[config.mk]
export PLATFORM = asap7
export DESIGN_NAME = scan_crypto_seq
export DESIGN_NICKNAME = d
export VERILOG_FILES = /design/src/rtl/scan_crypto_pkg.sv /design/src/rtl/scan_crypto_seq.sv
export SDC_FILE = /design/constraint.sdc
export NUM_CORES = 1
export LEC_CHECK = 0
export BUFFER_PORTS_ARGS = -buffer_cell BUFx2_ASAP7_75t_R
export CAP_MARGIN = 20
export CORE_ASPECT_RATIO = 0.8
export CORE_MARGIN = 2.5
export CORE_UTILIZATION = 50
export CORNER = BC
export DETAILED_ROUTE_END_ITERATION = 16
export GPL_TIMING_DRIVEN = 0
export PLACE_DENSITY = 0.71
export SKIP_LAST_GASP = 1
export SYNTH_ARGS = -nofsm -noshare
export SYNTH_HDL_FRONTEND = slang
export SYNTH_SLANG_ARGS = --single-unit
[constraint.sdc]
# times in ps, capacitances in fF
create_clock -name tck -period 281 [get_ports tck]
set_input_delay 28.1 -clock tck [delete_from_list [all_inputs] [get_ports tck]]
set_output_delay 28.1 -clock tck [all_outputs]
set_load 2 [all_outputs]
[src/rtl/scan_crypto_pkg.sv]
// Shared types and default geometry for the encrypted-scan sequencer.
// The state encodings double as the debug phase code seen on the phase output.
package scan_crypto_pkg;

    localparam int unsigned BLOCK_W    = 128;
    localparam int unsigned CHAIN_LEN  = 128;
    localparam int unsigned KEY_CYCLES = 11;
    localparam int unsigned AES_LAT    = 11;
    localparam int unsigned CNT_W      = 8;

    typedef enum logic [3:0] {
        ST_IDLE   = 4'd0,
        ST_KRST   = 4'd1,
        ST_KSTART = 4'd2,
        ST_KWAIT  = 4'd3,
        ST_LOAD   = 4'd4,
        ST_DEC    = 4'd5,
        ST_SHIFT  = 4'd6,
        ST_CAP    = 4'd7,
        ST_UPD    = 4'd8,
        ST_ENC    = 4'd9,
        ST_UNLOAD = 4'd10,
        ST_DONE   = 4'd11
    } state_e;

    // Terminal count for a state that must last n cycles.
    function automatic logic [CNT_W-1:0] last_cnt(input int unsigned n);
        return CNT_W'(n - 1);
    endfunction

endpackage

[src/rtl/scan_crypto_seq.sv]
// Phase sequencer for the encrypted-scan datapath: key expansion, decrypt,
// scan shift/capture/update, encrypt and unload, one pattern per req.
module scan_crypto_seq
    import scan_crypto_pkg::*;
(
    input  logic       tck,
    input  logic       reset_n,
    input  logic       req,
    input  logic       rekey,
    input  logic       abort,
    output logic       ack,
    output logic       busy,
    output logic [3:0] phase,
    output logic       reset_n_ka,
    output logic       start,
    output logic       en,
    output logic       shift_en,
    output logic       capture_en,
    output logic       update_en
);

    localparam logic [CNT_W-1:0] KEY_LAST   = last_cnt(KEY_CYCLES);
    localparam logic [CNT_W-1:0] BLOCK_LAST = last_cnt(BLOCK_W);
    localparam logic [CNT_W-1:0] AES_LAST   = last_cnt(AES_LAT);
    localparam logic [CNT_W-1:0] CHAIN_LAST = last_cnt(CHAIN_LEN);

    state_e           state_q, state_d;
    logic [CNT_W-1:0] cnt_q, cnt_d;
    logic             key_ok_q, key_ok_d;

    logic       ack_q, ack_d;
    logic       busy_q, busy_d;
    logic [3:0] phase_q, phase_d;
    logic       reset_n_ka_q, reset_n_ka_d;
    logic       start_q, start_d;
    logic       en_q, en_d;
    logic       shift_en_q, shift_en_d;
    logic       capture_en_q, capture_en_d;
    logic       update_en_q, update_en_d;

    // req is taken only in IDLE (a req while busy is dropped, not queued);
    // ack is a single-cycle completion pulse, suppressed by an abort before DONE.
    always_comb begin : next_state
        state_d  = state_q;
        key_ok_d = key_ok_q;
        case (state_q)
            ST_IDLE:   if (req) state_d = (rekey || !key_ok_q) ? ST_KRST : ST_LOAD;
            ST_KRST:   state_d = ST_KSTART;
            ST_KSTART: state_d = ST_KWAIT;
            ST_KWAIT: begin
                if (cnt_q == KEY_LAST) begin
                    state_d  = ST_LOAD;
                    key_ok_d = 1'b1;
                end
            end
            ST_LOAD:   if (cnt_q == BLOCK_LAST) state_d = ST_DEC;
            ST_DEC:    if (cnt_q == AES_LAST)   state_d = ST_SHIFT;
            ST_SHIFT:  if (cnt_q == CHAIN_LAST) state_d = ST_CAP;
            ST_CAP:    state_d = ST_UPD;
            ST_UPD:    state_d = ST_ENC;
            ST_ENC:    if (cnt_q == AES_LAST)   state_d = ST_UNLOAD;
            ST_UNLOAD: if (cnt_q == BLOCK_LAST) state_d = ST_DONE;
            ST_DONE:   state_d = ST_IDLE;
            default:   state_d = ST_IDLE;
        endcase

        // Abort beats every transition; keys half-built are not trusted afterwards.
        if (abort) begin
            if (state_q == ST_KRST || state_q == ST_KSTART || state_q == ST_KWAIT) begin
                key_ok_d = 1'b0;
            end
            state_d = ST_IDLE;
        end
        if (state_q == ST_IDLE && state_d == ST_KRST) begin
            key_ok_d = 1'b0;
        end

        cnt_d = (state_d == state_q && state_q != ST_IDLE) ? cnt_q + 1'b1 : '0;
    end

    always_comb begin : out_decode
        ack_d        = (state_d == ST_DONE);
        busy_d       = (state_d != ST_IDLE);
        phase_d      = state_d;
        reset_n_ka_d = (state_d == ST_IDLE) ? key_ok_d : (state_d != ST_KRST);
        start_d      = (state_d == ST_KSTART);
        en_d         = (state_d == ST_LOAD) || (state_d == ST_DEC) ||
                       (state_d == ST_ENC)  || (state_d == ST_UNLOAD);
        shift_en_d   = (state_d == ST_SHIFT);
        capture_en_d = (state_d == ST_CAP);
        update_en_d  = (state_d == ST_UPD);
    end

    always_ff @(posedge tck or negedge reset_n) begin
        if (!reset_n) begin
            state_q      <= ST_IDLE;
            cnt_q        <= '0;
            key_ok_q     <= 1'b0;
            ack_q        <= 1'b0;
            busy_q       <= 1'b0;
            phase_q      <= 4'd0;
            reset_n_ka_q <= 1'b0;
            start_q      <= 1'b0;
            en_q         <= 1'b0;
            shift_en_q   <= 1'b0;
            capture_en_q <= 1'b0;
            update_en_q  <= 1'b0;
        end else begin
            state_q      <= state_d;
            cnt_q        <= cnt_d;
            key_ok_q     <= key_ok_d;
            ack_q        <= ack_d;
            busy_q       <= busy_d;
            phase_q      <= phase_d;
            reset_n_ka_q <= reset_n_ka_d;
            start_q      <= start_d;
            en_q         <= en_d;
            shift_en_q   <= shift_en_d;
            capture_en_q <= capture_en_d;
            update_en_q  <= update_en_d;
        end
    end

    assign ack        = ack_q;
    assign busy       = busy_q;
    assign phase      = phase_q;
    assign reset_n_ka = reset_n_ka_q;
    assign start      = start_q;
    assign en         = en_q;
    assign shift_en   = shift_en_q;
    assign capture_en = capture_en_q;
    assign update_en  = update_en_q;

endmodule

After elaboration in Yosys (flattened, before gate mapping)
Cells that the tools add are included.

Register bits: 21. Input port bits: 5. Logic and storage cells: 66.

Add/subtract/negate cells: 1. Equality and inequality tests: 24. Muxes and demuxes: 17. Reductions and logical operators: 13.

Operators with widths (number): case mux 4 bit (11 select lines) (1); == test 4 x 3 -> 1 bit (second input constant) (8); 2-to-1 mux 4 bit (8); == test 4 bit (second input constant) (7); == test 4 x 2 -> 1 bit (second input constant) (3); adder 8 x 1 -> 8 bit (second input constant) (1); == test 4 x 1 -> 1 bit (second input constant) (2); == test 8 x 4 -> 1 bit (second input constant) (1); == test 8 x 7 -> 1 bit (second input constant) (1); zero test 4 bit (2); 2-to-1 mux 8 bit (1); nonzero test 4 bit (2); logical OR 1 bit (6); 2-to-1 mux 1 bit (6); == test 4 bit (1); != test 4 x 1 -> 1 bit (second input constant) (1); 2-to-1 mux 3 bit (1); logical AND 1 bit (2); zero test 1 bit (1).

Logic depth before layout (Yosys ltp)
Gate-level depths: netlist (run 1).

Depth after elaboration: 10. Mapped depth: 8.

Worst setup path before layout (run 1)
No wires, ideal clock.

Path type: register to register. From: register cnt_q[1]. To: register cnt_q[6]. Library setup time: 15.4 ps. Data arrival time: 209.2 ps. Required time: 265.6 ps. Slack: 56.4 ps. Stages on the path, launching flop included: 8. Clock period less this slack: 224.6 ps. Cell sequence: DFFASRHQNx1 > OR5x1 > OR3x1 > AO211x2 > AO31x2 > AO221x1 > BUFx6f > AOI211x1.

Cells in the longest elaborated chain, start to end: 7. Elaborated cells between the ends (all ways): 14. Those cells by class: 1 x add/sub; 3 x eq/ne; 9 x mux; 1 x reduce/logical.

Ends and longest elaborated chain: start: declaration (line scan_crypto_seq.sv:28) `logic [CNT_W-1:0] cnt_q, cnt_d;`; start signal: assignment (line scan_crypto_seq.sv:110) `cnt_q <= cnt_d;`; == test 8 x 7 -> 1 bit / == test 8 x 4 -> 1 bit (equally long branches); 2-to-1 mux 4 bit, or another cell as far along (line scan_crypto_seq.sv:62) `ST_UNLOAD: if (cnt_q == BLOCK_LAST) state_d = ST_DONE;`; case mux 4 bit (11 select lines) (line scan_crypto_seq.sv:46) `case (state_q)`; 2-to-1 mux 4 bit (line scan_crypto_seq.sv:68) `if (abort) begin`; == test 4 bit (line scan_crypto_seq.sv:78) `cnt_d = (state_d == state_q && state_q != ST_IDLE) ? cnt_q + 1'b1 : '0;`; logical AND 1 bit (line scan_crypto_seq.sv:78); 2-to-1 mux 8 bit * (line scan_crypto_seq.sv:78); via cnt_d[6] (line scan_crypto_seq.sv:28).

The timed path passes the listed nets; every way through them passes the cells marked *.

==> metrics.txt, run 1 <==
# TYPE chip_impl_metric gauge
chip_impl_metric{name="yosysTopAreaCellShare",unit=""} 0.354
chip_impl_metric{name="seq_area_frac_synth",unit=""} 0.354
chip_impl_metric{name="crit_required",unit="ps"} 303
chip_impl_info{name="synth_ff_type",value="DFFASRHQNx1_ASAP7_75t_R"} 1
chip_impl_metric{name="finalWirelength",unit="um"} 438
chip_impl_metric{name="dieArea",unit="um^2"} 138
chip_impl_info{name="clock_tree_from_tritoncts",value="built"} 1
chip_impl_metric{name="synthesis.area",unit="um^2"} 22.5
chip_impl_metric{name="tightest_hold_margin",unit="ps"} 8.40
chip_impl_metric{name="rows",unit=""} 21
chip_impl_metric{name="total_placed_instance_area",unit="um^2"} 25.7
chip_impl_metric{name="wire_per_inst",unit="um"} 1.81
chip_impl_info{name="cp_cell_sequence",value="BUFx2 -> AO33x2 -> AO31x2 -> AO211x2 -> OA211x2 -> BUFx4f -> NOR3x1"} 1
chip_impl_metric{name="clkLatencyLatePin",unit="ps"} 35
chip_impl_metric{name="maxSlewHeadroom",unit=""} 0.792
chip_impl_info{name="cp_top_family",value="compound AO/OA/AOI/OAI gates"} 1
chip_impl_metric{name="synth_seq_cells",unit=""} 21
chip_impl_metric{name="cts_max_path_buffers",unit=""} 2
chip_impl_metric{name="initial_core_util",unit=""} 0.533
chip_impl_metric{name="cts.reportedPaths.clkPinSlew",unit="ps"} 27
chip_impl_info{name="worst-setup-path-type",value="register to register"} 1
chip_impl_info{name="endpoint_kind",value="register"} 1
chip_impl_metric{name="fin_nets",unit=""} 206
chip_impl_metric{name="grt_first_pass_wirelength",unit="um"} 697
chip_impl_info{name="rsz0062_at_grt",value="no"} 1
chip_impl_metric{name="drt.antenna.violating_nets",unit=""} 0
chip_impl_metric{name="drt-pass1-iter-count",unit=""} 2
chip_impl_metric{name="post_cts.repair.setup_buffers",unit=""} 0
chip_impl_metric{name="drcViolationCount",unit=""} 0
chip_impl_metric{name="worst-slew-pin-transition",unit="ps"} 66.4
chip_impl_info{name="min-delay-path-class",value="primary input to asynchronous set/reset pin"} 1
chip_impl_metric{name="drive_above_1_share",unit=""} 0.335
chip_impl_metric{name="worst_ir_drop_vdd",unit="mV"} 3.98
chip_impl_metric{name="pwr_density_cell",unit="mW/mm^2"} 10500
chip_impl_metric{name="power_leakage",unit="nW"} 13.2
chip_impl_info{name="synth_area_leaders",value="DFFASRHQNx1_ASAP7_75t_R, NOR3x1_ASAP7_75t_R, INVx1_ASAP7_75t_R"} 1
chip_impl_info{name="outcome",value="completed"} 1
chip_impl_metric{name="synthesis.yosys.warnings",unit=""} 1
chip_impl_metric{name="portBuffers",unit=""} 15
chip_impl_metric{name="syn_inst",unit=""} 160
chip_impl_metric{name="h_tree_depth",unit=""} 1
chip_impl_metric{name="die_x",unit="um"} 12.5
chip_impl_metric{name="synthesis.area_per_instance",unit="um^2"} 0.141
chip_impl_metric{name="flow.area_growth_from_synthesis",unit="%"} 16.5
chip_impl_metric{name="n_antenna_cell",unit=""} 0
chip_impl_info{name="slowest_stage",value="DFFASRHQNx1_ASAP7_75t_R"} 1
chip_impl_metric{name="maxClockFrequency",unit="GHz"} 4.12
chip_impl_metric{name="floorplan.core_area",unit="um^2"} 42.3
chip_impl_metric{name="gr-usage-all-layers",unit=""} 0.0390
chip_impl_info{name="synth.largest_area_cell",value="DFFASRHQNx1_ASAP7_75t_R"} 1
chip_impl_info{name="cts-root-buf",value="BUFx2_ASAP7_75t_R"} 1
chip_impl_metric{name="i_o_pin_total",unit=""} 17
chip_impl_metric{name="min_period",unit="ps"} 243
chip_impl_metric{name="power.total",unit="mW"} 0.275
chip_impl_metric{name="path_max_fanout",unit=""} 10
chip_impl_metric{name="timing.final.setup_violations",unit=""} 0
chip_impl_metric{name="worstPathBufferInverterCount",unit=""} 2
chip_impl_metric{name="first_iter_violations",unit=""} 30
chip_impl_metric{name="chipHeight",unit="um"} 11.0
chip_impl_metric{name="placer_s_final_routability_congestion_estimate",unit=""} 0.503
chip_impl_metric{name="hold_viol_final",unit=""} 0
chip_impl_metric{name="avgViaCountPerCell",unit=""} 6.55
chip_impl_metric{name="timing.critical_path.arrival",unit="ps"} 265
chip_impl_metric{name="critical_path.max_stage_delay",unit="ps"} 61
chip_impl_metric{name="design_area",unit="um^2"} 26.2
chip_impl_metric{name="synth-async-reset-ratio",unit=""} 1.00
chip_impl_metric{name="post_cts_resize_count",unit=""} 0
chip_impl_metric{name="gr-total-overflow",unit=""} 0
chip_impl_metric{name="dp_hpwl",unit="um"} 354
chip_impl_metric{name="place_inst",unit=""} 237
chip_impl_metric{name="cts_buffer_count",unit=""} 3
chip_impl_metric{name="worst_clock_skew",unit="ps"} 2.66
chip_impl_metric{name="via_count",unit=""} 1584
chip_impl_metric{name="drv_slew",unit=""} 0
chip_impl_metric{name="synthDistinctLibCells",unit=""} 38
chip_impl_metric{name="timing.setup.tns",unit="ps"} 0
chip_impl_metric{name="clock-sinks",unit=""} 21
chip_impl_info{name="worst_setup_path_start_kind",value="register"} 1
chip_impl_metric{name="final-instance-count-excl-fill",unit=""} 242
chip_impl_metric{name="pin_count_of_the_biggest_net_entering_global_routing",unit=""} 22
chip_impl_metric{name="layout_worst_path_cycle_share",unit=""} 0.863
chip_impl_metric{name="max-cap-violations",unit=""} 0
chip_impl_metric{name="first_global_vias",unit=""} 1419
[worst reg2reg max path, stage delays in order (launching register included)]
cell                     delay [ps]
DFFASRHQNx1_ASAP7_75t_R          61
BUFx2_ASAP7_75t_R                33
AO33x2_ASAP7_75t_R               35
AO31x2_ASAP7_75t_R               23
AO211x2_ASAP7_75t_R              19
OA211x2_ASAP7_75t_R              27
BUFx4f_ASAP7_75t_R               20
NOR3x1_ASAP7_75t_R               12
[power breakdown]
part           leakage (nW)  switching, mW  internal, mW
Combinational          10.7         0.0662        0.0535
Sequential             2.15        0.00509        0.0754
Clock                 0.359         0.0361        0.0387
Total                  13.2          0.107         0.167
[stage by stage]
stage	setup slack, ps	util
after detailed placement	43.4	0.608
after floorplan	56.4	-
final	38.5	0.621
after global routing	34.3	0.621
after global placement	45.6	0.608
after CTS	40.0	0.621
[synthesized netlist by cell type (4+ instances only)]
master	count
INVx1_ASAP7_75t_R	24
DFFASRHQNx1_ASAP7_75t_R	21
NAND2x1_ASAP7_75t_R	12
OR3x1_ASAP7_75t_R	9
AND2x2_ASAP7_75t_R	7
AND3x1_ASAP7_75t_R	7
NOR3x1_ASAP7_75t_R	7
XNOR2x2_ASAP7_75t_R	6
NOR2x1_ASAP7_75t_R	5
OR2x2_ASAP7_75t_R	5
OR4x1_ASAP7_75t_R	5
AO221x1_ASAP7_75t_R	4
OA21x2_ASAP7_75t_R	4
[final timing paths]
kind	from	end	slack [ps]	cells after the start
setup / recovery	phase[3]$_DFF_PN0_	cnt_q[0]$_DFF_PN0_	38	7
setup reg to reg	phase[3]$_DFF_PN0_	cnt_q[0]$_DFF_PN0_	38	7
min in group tck	abort	key_ok_q$_DFF_PN0_	18	3
hold reg to reg	key_ok_q$_DFF_PN0_	key_ok_q$_DFF_PN0_	59	2
max in group asynchronous	reset_n	key_ok_q$_DFF_PN0_	256	2
hold / removal	reset_n	cnt_q[2]$_DFF_PN0_	8	2
[cells by family after synthesis]
logic type	Yosys count	share of synthesized area
AOI/OAI and AO/OA	32	0.210
xor gates and xnor gates	7	0.0499
buffers and inverters	33	0.0855
DFF	21	0.354
other	1	0.00194
and+or+nand+nor	66	0.299
[per-layer routing]
layer  vias to the layer above  track usage  routed length, um
M2                         861       0.0899                173
M3                         100       0.0740                204
M1                         613            -                  -
M5                           0      0.00501                  5
M7                           -            0                  0
M4                          10       0.0213                 54
M6                           0            0                  0
[registers in the layout, indices dropped and copies added (netlist names)]
signal and count:
en 1, ack 1, reset_n_ka 1, phase 4, update_en 1, key_ok_q 1
busy 1, shift_en 1, start 1, cnt_q 8, capture_en 1
[timing repair]
item                       in CTS  in global routing
hold buffers                    1                  0
setup endpoints to repair       0                  0
hold endpoints to repair       21                  0
[placed cells by master (no fill, tap or decap), drive strengths merged]
cell type  synthesis  final
BUF                8     28
INV               25     25
DFFASRHQN         21     21
TIEHI              1     21
NAND2             12     12
OR3               11     11
AND2               7      7
AND3               7      7
NOR3               7      7
XNOR2              6      6
OR2                6      6
NOR2               5      5
OR4                5      5
AO221              4      4
OA21               4      4
AO31               3      3
OA31               3      3
AO21               3      3
OAI21              3      3
AND4               3      3
OA211              2      2
OR5                2      2
AO211              2      2
AO22               2      2
AO32               2      2
AO33               1      1
XOR2               1      1
NAND3              1      1
AOI21              1      1
AOI211             1      1
AOI22              1      1
[area by class of cell]
| class | instances | area, um^2 |
|---|---|---|
| buffer | 8 | 0.816 |
| tie | 21 | 0.919 |
| fill | 237 | 16.0 |
| tap | 42 | 1.22 |
| timing repair buffer | 16 | 1.17 |
| inverter | 25 | 1.11 |
| clock buffer | 4 | 0.452 |
| sequential | 21 | 7.96 |
| multi-input combinational | 105 | 12.6 |
Power figures use the tool's default switching activity.
==> run 2, diff against run 1 <==
--- a/config.mk
+++ b/config.mk
@@ -11,8 +11,10 @@
 export CORE_MARGIN = 2.5
 export CORE_UTILIZATION = 50
 export CORNER = BC
+export CTS_CLUSTER_SIZE = 30
 export DETAILED_ROUTE_END_ITERATION = 16
 export GPL_TIMING_DRIVEN = 0
+export HOLD_SLACK_MARGIN = 12.0
 export PLACE_DENSITY = 0.71
 export SKIP_LAST_GASP = 1
 export SYNTH_ARGS = -nofsm -noshare
==> run 2 against run 1 <==
Cell count rose by 0.41%. Sequential cell count stayed put. Core utilization up 0.17 points. Die area did not move. Setup slack hardly changed. Via count shrank 0.13%. Critical path depth stayed put. Critical path type unchanged. Critical endpoint is now cnt_q[6]$_DFF_PN0_. Combinational power about the same.
==> metrics.txt, run 2 (synthesis results as in run 1) <==
# TYPE chip_impl_metric gauge
chip_impl_metric{name="chipHeight",unit="um"} 11.0
chip_impl_metric{name="path_max_fanout",unit=""} 10
chip_impl_info{name="cts-root-buf",value="BUFx2_ASAP7_75t_R"} 1
chip_impl_metric{name="via_count",unit=""} 1582
chip_impl_metric{name="layout.area.seq",unit="um^2"} 7.96
chip_impl_metric{name="gr-total-overflow",unit=""} 0
chip_impl_metric{name="worst_clock_skew",unit="ps"} 2.61
chip_impl_metric{name="cts.reportedPaths.clkPinSlew",unit="ps"} 27
chip_impl_metric{name="timing.setup.tns",unit="ps"} 0
chip_impl_metric{name="total_placed_instance_area",unit="um^2"} 25.7
chip_impl_metric{name="dieArea",unit="um^2"} 138
chip_impl_metric{name="n_antenna_cell",unit=""} 0
chip_impl_metric{name="worst-slew-pin-transition",unit="ps"} 66.5
chip_impl_metric{name="power_leakage",unit="nW"} 13.2
chip_impl_metric{name="rows",unit=""} 21
chip_impl_metric{name="post_cts_resize_count",unit=""} 0
chip_impl_metric{name="drt-pass1-iter-count",unit=""} 2
chip_impl_metric{name="portBuffers",unit=""} 15
chip_impl_metric{name="worst_ir_drop_vdd",unit="mV"} 3.97
chip_impl_metric{name="clock-sinks",unit=""} 21
chip_impl_metric{name="die_x",unit="um"} 12.5
chip_impl_metric{name="min_period",unit="ps"} 243
chip_impl_info{name="min-delay-path-class",value="primary input to register"} 1
chip_impl_metric{name="h_tree_depth",unit=""} 1
chip_impl_info{name="layout_commonest_cell",value="INVx1_ASAP7_75t_R"} 1
chip_impl_metric{name="maxClockFrequency",unit="GHz"} 4.12
chip_impl_metric{name="avgViaCountPerCell",unit=""} 6.51
chip_impl_info{name="outcome",value="completed"} 1
chip_impl_metric{name="tightest_hold_margin",unit="ps"} 18.2
chip_impl_metric{name="timing.final.setup_violations",unit=""} 0
chip_impl_metric{name="placer_s_final_routability_congestion_estimate",unit=""} 0.503
chip_impl_info{name="final_cell_mix",value="INVx1_ASAP7_75t_R, BUFx2_ASAP7_75t_R, DFFASRHQNx1_ASAP7_75t_R, TIEHIx1_ASAP7_75t_R, NAND2x1_ASAP7_75t_R"} 1
chip_impl_metric{name="pin_count_of_the_biggest_net_entering_global_routing",unit=""} 22
chip_impl_metric{name="max-cap-violations",unit=""} 0
chip_impl_metric{name="final.setup.worst_slack",unit="ps"} 38.5
chip_impl_info{name="worst_setup_path_start_kind",value="register"} 1
chip_impl_metric{name="hold_viol_final",unit=""} 0
chip_impl_metric{name="floorplan.core_area",unit="um^2"} 42.3
chip_impl_metric{name="gr-usage-all-layers",unit=""} 0.0392
chip_impl_metric{name="crit_required",unit="ps"} 305
chip_impl_metric{name="pwr_density_cell",unit="mW/mm^2"} 10400
chip_impl_metric{name="timing.reg2reg.setup_slack",unit="ps"} 38
chip_impl_metric{name="layout.filler_cells",unit=""} 235
chip_impl_metric{name="cts_max_path_buffers",unit=""} 2
chip_impl_metric{name="wire_per_inst",unit="um"} 1.79
chip_impl_metric{name="layout_worst_path_cycle_share",unit=""} 0.863
chip_impl_info{name="worst-setup-path-type",value="register to register"} 1
chip_impl_metric{name="dp_hpwl",unit="um"} 354
chip_impl_metric{name="drive_above_1_share",unit=""} 0.338
chip_impl_metric{name="drcViolationCount",unit=""} 0
chip_impl_metric{name="design_area",unit="um^2"} 26.3
chip_impl_metric{name="grt_first_pass_wirelength",unit="um"} 701
chip_impl_metric{name="number_of_flip_flops_in_the_largest_register",unit=""} 8
chip_impl_metric{name="cts_buffer_count",unit=""} 3
chip_impl_metric{name="combined_area_of_the_multi_input_logic_cells",unit="um^2"} 12.6
chip_impl_info{name="clock_tree_from_tritoncts",value="built"} 1
chip_impl_metric{name="timing.critical_path.arrival",unit="ps"} 267
chip_impl_metric{name="fin_nets",unit=""} 207
chip_impl_metric{name="drt.antenna.violating_nets",unit=""} 0
chip_impl_metric{name="maxSlewHeadroom",unit=""} 0.792
chip_impl_metric{name="first_iter_violations",unit=""} 29
chip_impl_info{name="regMostFlops",value="cnt_q"} 1
chip_impl_metric{name="finalWirelength",unit="um"} 435
chip_impl_metric{name="drv_slew",unit=""} 0
chip_impl_metric{name="dp_worst_setup_slack",unit="ps"} 43.4
chip_impl_info{name="rsz0062_at_grt",value="no"} 1
chip_impl_metric{name="initial_core_util",unit=""} 0.533
chip_impl_metric{name="i_o_pin_total",unit=""} 17
chip_impl_metric{name="clkLatencyLatePin",unit="ps"} 35
chip_impl_info{name="endpoint_kind",value="register"} 1
chip_impl_metric{name="flow.area_growth_from_synthesis",unit="%"} 16.8
chip_impl_metric{name="first_global_vias",unit=""} 1421
## run 2: metrics by stage
| stage | utilization | instances | total power, mW |
|---|---|---|---|
| 4_1_cts | 0.622 | 243 | 0.276 |
| 3_5_place_dp | 0.608 | 237 | 0.202 |
| 2_1_floorplan | - | 180 | 0.185 |
| 3_3_place_gp | 0.608 | 237 | 0.200 |
| 5_1_grt | 0.622 | 243 | 0.284 |
| 6_report | 0.622 | 243 | 0.275 |
## run 2: final timing paths
check	start	endpoint	cells past startpoint
setup / recovery	phase[3]$_DFF_PN0_	cnt_q[6]$_DFF_PN0_	7
hold / removal	abort	key_ok_q$_DFF_PN0_	3
setup reg to reg	phase[3]$_DFF_PN0_	cnt_q[6]$_DFF_PN0_	7
hold reg to reg	key_ok_q$_DFF_PN0_	key_ok_q$_DFF_PN0_	2
max in group asynchronous	reset_n	key_ok_q$_DFF_PN0_	3
min in group asynchronous	reset_n	cnt_q[2]$_DFF_PN0_	3
## run 2: metal layers
| layer | GRT usage | vias up | share of wire | routed length [um] |
|---|---|---|---|---|
| M4 | 0.0213 | 8 | 0.12 | 54 |
| M6 | 0 | 0 | 0 | 0 |
| M3 | 0.0740 | 99 | 0.46 | 201 |
| M2 | 0.0907 | 860 | 0.40 | 173 |
| M7 | 0 | - | 0 | 0 |
| M5 | 0.00501 | 0 | 0.014 | 6 |
| M1 | - | 615 | - | - |
## run 2: timing repair
action                    4_1_cts  5_1_grt
hold buffers                    2        0
setup buffers                   0        0
hold endpoints to repair       21        0
## run 2: final cells by class
class | instances | share of cell area
plain buffers | 8 | 0.0310
clock buffers | 4 | 0.0172
inverters | 25 | 0.0421
multi-input cells | 105 | 0.478
flip-flops and latches | 21 | 0.303
well taps | 42 | 0.0466
tie cells | 21 | 0.0349
repair buffers | 17 | 0.0471
## run 2: where the power goes
part	leakage [nW]	internal, mW	switching, mW
Clock	0.359	0.0386	0.0358
Combinational	10.7	0.0537	0.0661
Sequential	2.15	0.0754	0.00510
## run 2: worst max-delay path, cell delays in order (launching register included)
cell and delay, ps:
DFFASRHQNx1_ASAP7_75t_R 61, BUFx2_ASAP7_75t_R 33, AO33x2_ASAP7_75t_R 34, AO31x2_ASAP7_75t_R 23
AO211x2_ASAP7_75t_R 19, OA211x2_ASAP7_75t_R 27, BUFx4f_ASAP7_75t_R 20, AOI211x1_ASAP7_75t_R 12
==> run 3, diff against run 2 <==
--- a/config.mk
+++ b/config.mk
@@ -15,7 +15,7 @@
 export DETAILED_ROUTE_END_ITERATION = 16
 export GPL_TIMING_DRIVEN = 0
 export HOLD_SLACK_MARGIN = 12.0
-export PLACE_DENSITY = 0.71
+export PLACE_DENSITY_LB_ADDON = 0.12
 export SKIP_LAST_GASP = 1
 export SYNTH_ARGS = -nofsm -noshare
 export SYNTH_HDL_FRONTEND = slang
==> run 3 against run 2 <==
Non-clock buffer count unchanged. Sequential power about the same. Via count up 4.5%. Core utilization unchanged. Critical path depth unchanged. Setup slack worse by 3.7 ps. Sequential cell count unchanged. Register-to-register slack worse by 4 ps. Sequential share of layout area unchanged. Critical endpoint unchanged. Largest cell class unchanged. Largest power group unchanged.
==> metrics.txt, run 3 (synthesis results as in run 1) <==
# TYPE chip_impl_metric gauge
chip_impl_info{name="rsz0062_at_grt",value="no"} 1
chip_impl_metric{name="h_tree_depth",unit=""} 1
chip_impl_metric{name="post_cts_resize_count",unit=""} 0
chip_impl_metric{name="clock-sinks",unit=""} 21
chip_impl_metric{name="dieArea",unit="um^2"} 138
chip_impl_metric{name="portBuffers",unit=""} 15
chip_impl_metric{name="finalWirelength",unit="um"} 468
chip_impl_metric{name="placer_s_final_routability_congestion_estimate",unit=""} 0.523
chip_impl_metric{name="maxClockFrequency",unit="GHz"} 4.06
chip_impl_metric{name="cts_max_path_buffers",unit=""} 2
chip_impl_metric{name="crit_required",unit="ps"} 304
chip_impl_info{name="min-delay-path-class",value="primary input to register"} 1
chip_impl_info{name="clock_tree_from_tritoncts",value="built"} 1
chip_impl_info{name="final_cell_mix",value="INVx1_ASAP7_75t_R, BUFx2_ASAP7_75t_R, DFFASRHQNx1_ASAP7_75t_R, TIEHIx1_ASAP7_75t_R, NAND2x1_ASAP7_75t_R"} 1
chip_impl_metric{name="gr-total-overflow",unit=""} 0
chip_impl_metric{name="max-cap-violations",unit=""} 0
chip_impl_metric{name="timing.final.setup_violations",unit=""} 0
chip_impl_metric{name="first_iter_violations",unit=""} 72
chip_impl_metric{name="min_period",unit="ps"} 246
chip_impl_metric{name="flow.area_growth_from_synthesis",unit="%"} 16.8
chip_impl_metric{name="cts_buffer_count",unit=""} 3
chip_impl_metric{name="first_global_vias",unit=""} 1467
chip_impl_metric{name="final.setup.worst_slack",unit="ps"} 34.8
chip_impl_metric{name="worst_clock_skew",unit="ps"} 3.84
chip_impl_metric{name="worst-slew-pin-transition",unit="ps"} 70.4
chip_impl_metric{name="power_leakage",unit="nW"} 13.2
chip_impl_metric{name="worstPathBufferInverterCount",unit=""} 2
chip_impl_metric{name="pin_count_of_the_biggest_net_entering_global_routing",unit=""} 22
chip_impl_info{name="regMostFlops",value="cnt_q"} 1
chip_impl_info{name="worst_setup_path_start_kind",value="register"} 1
chip_impl_info{name="layout_commonest_cell",value="INVx1_ASAP7_75t_R"} 1
chip_impl_metric{name="chipHeight",unit="um"} 11.0
chip_impl_metric{name="i_o_pin_total",unit=""} 17
chip_impl_metric{name="number_of_flip_flops_in_the_largest_register",unit=""} 8
chip_impl_info{name="worst-setup-path-type",value="register to register"} 1
chip_impl_metric{name="rows",unit=""} 21
chip_impl_metric{name="timing.critical_path.arrival",unit="ps"} 270
chip_impl_info{name="slowest_stage",value="DFFASRHQNx1_ASAP7_75t_R"} 1
chip_impl_metric{name="dp_worst_setup_slack",unit="ps"} 42.5
chip_impl_metric{name="maxSlewHeadroom",unit=""} 0.780
chip_impl_info{name="cts-root-buf",value="BUFx2_ASAP7_75t_R"} 1
chip_impl_metric{name="layout_worst_path_cycle_share",unit=""} 0.876
chip_impl_metric{name="initial_core_util",unit=""} 0.533
chip_impl_metric{name="dp_hpwl",unit="um"} 359
chip_impl_metric{name="drcViolationCount",unit=""} 0
chip_impl_metric{name="hold_viol_final",unit=""} 0
chip_impl_metric{name="drt-pass1-iter-count",unit=""} 4
chip_impl_info{name="outcome",value="completed"} 1
chip_impl_metric{name="floorplan.core_area",unit="um^2"} 42.3
chip_impl_info{name="endpoint_kind",value="register"} 1
chip_impl_metric{name="drv_slew",unit=""} 0
chip_impl_metric{name="cts.reportedPaths.clkPinSlew",unit="ps"} 30
chip_impl_metric{name="gr-usage-all-layers",unit=""} 0.0410
chip_impl_metric{name="critical_path.max_stage_delay",unit="ps"} 61
chip_impl_info{name="cp_cell_sequence",value="BUFx2 -> AO33x2 -> AO31x2 -> AO211x2 -> OA211x2 -> BUFx4f -> AOI211x1"} 1
chip_impl_metric{name="avgViaCountPerCell",unit=""} 6.80
chip_impl_metric{name="n_antenna_cell",unit=""} 0
chip_impl_metric{name="pwr_density_cell",unit="mW/mm^2"} 10600
chip_impl_metric{name="worst_ir_drop_vdd",unit="mV"} 3.62
chip_impl_metric{name="drive_above_1_share",unit=""} 0.338
chip_impl_metric{name="wire_per_inst",unit="um"} 1.93
chip_impl_metric{name="grt_first_pass_wirelength",unit="um"} 735
chip_impl_metric{name="path_max_fanout",unit=""} 10
chip_impl_metric{name="timing.setup.tns",unit="ps"} 0
chip_impl_metric{name="fin_nets",unit=""} 207
chip_impl_metric{name="die_x",unit="um"} 12.5
chip_impl_metric{name="via_count",unit=""} 1653
chip_impl_info{name="cp_top_family",value="compound AO/OA/AOI/OAI gates"} 1
chip_impl_metric{name="clkLatencyLatePin",unit="ps"} 36
chip_impl_metric{name="drt.antenna.violating_nets",unit=""} 0
run 3: cell counts in the layout (fill, tap and decap cells not counted):
No cell type changed its count.
run 3: cell type report:
cell class,instances,area [um^2]
flip-flops and latches,21,7.96
well taps,42,1.22
fillers,232,16.0
inverters,25,1.11
repair buffers,17,1.24
multi-input cells,105,12.6
tie cells,21,0.919
plain buffers,8,0.816
clock buffers,4,0.452
run 3: where the power goes:
group	total, mW	switching, mW	internal [mW]
Clock	0.0764	0.0376	0.0388
Sequential	0.0806	0.00518	0.0754
Combinational	0.121	0.0673	0.0537
run 3: what timing repair did:
item | CTS | global route
hold buffers | 2 | 0
setup buffers | 0 | 0
endpoints found under the setup margin | 0 | 0
endpoints found under the hold margin | 21 | 0
run 3: path summary, 6_finish.rpt:
path                       depth (start not counted)                  to  slack [ps]          startpoint
setup / recovery                                   7  cnt_q[6]$_DFF_PN0_          35  phase[3]$_DFF_PN0_
min in group asynchronous                          3  cnt_q[6]$_DFF_PN0_          20             reset_n
max in group asynchronous                          3  shift_en$_DFF_PN0_         243             reset_n
setup reg to reg                                   7  cnt_q[6]$_DFF_PN0_          35  phase[3]$_DFF_PN0_
hold / removal                                     3  key_ok_q$_DFF_PN0_          16               abort
hold reg to reg                                    2  key_ok_q$_DFF_PN0_          58  key_ok_q$_DFF_PN0_
run 3: per-stage QoR:
stage	power [mW]	util	hold slack [ps]	instance area, um^2	std cells
floorplan	0.185	-	11.2	23.4	180
global placement	0.201	0.608	38.2	25.7	237
detailed placement	0.203	0.608	38.9	25.7	237
CTS	0.277	0.622	16.8	26.3	243
global route	0.287	0.622	16.8	26.3	243
finish	0.278	0.622	16.4	26.3	243
run 3: per-layer routing:
| layer | wire length (um) | up-vias | share of wire | GRT usage |
|---|---|---|---|---|
| M3 | 222 | 126 | 0.47 | 0.0753 |
| M6 | 0 | 0 | 0 | 0 |
| M7 | 0 | - | 0 | 0 |
| M5 | 4 | 0 | 0.0085 | 0.00471 |
| M2 | 179 | 901 | 0.38 | 0.0971 |
| M4 | 61 | 11 | 0.13 | 0.0227 |
| M1 | - | 615 | - | - |
run 3: worst reg2reg max path, stage by stage (launching register included):
cell                     delay (ps)
DFFASRHQNx1_ASAP7_75t_R          61
BUFx2_ASAP7_75t_R                34
AO33x2_ASAP7_75t_R               35
AO31x2_ASAP7_75t_R               23
AO211x2_ASAP7_75t_R              19
OA211x2_ASAP7_75t_R              27
BUFx4f_ASAP7_75t_R               20
AOI211x1_ASAP7_75t_R             15
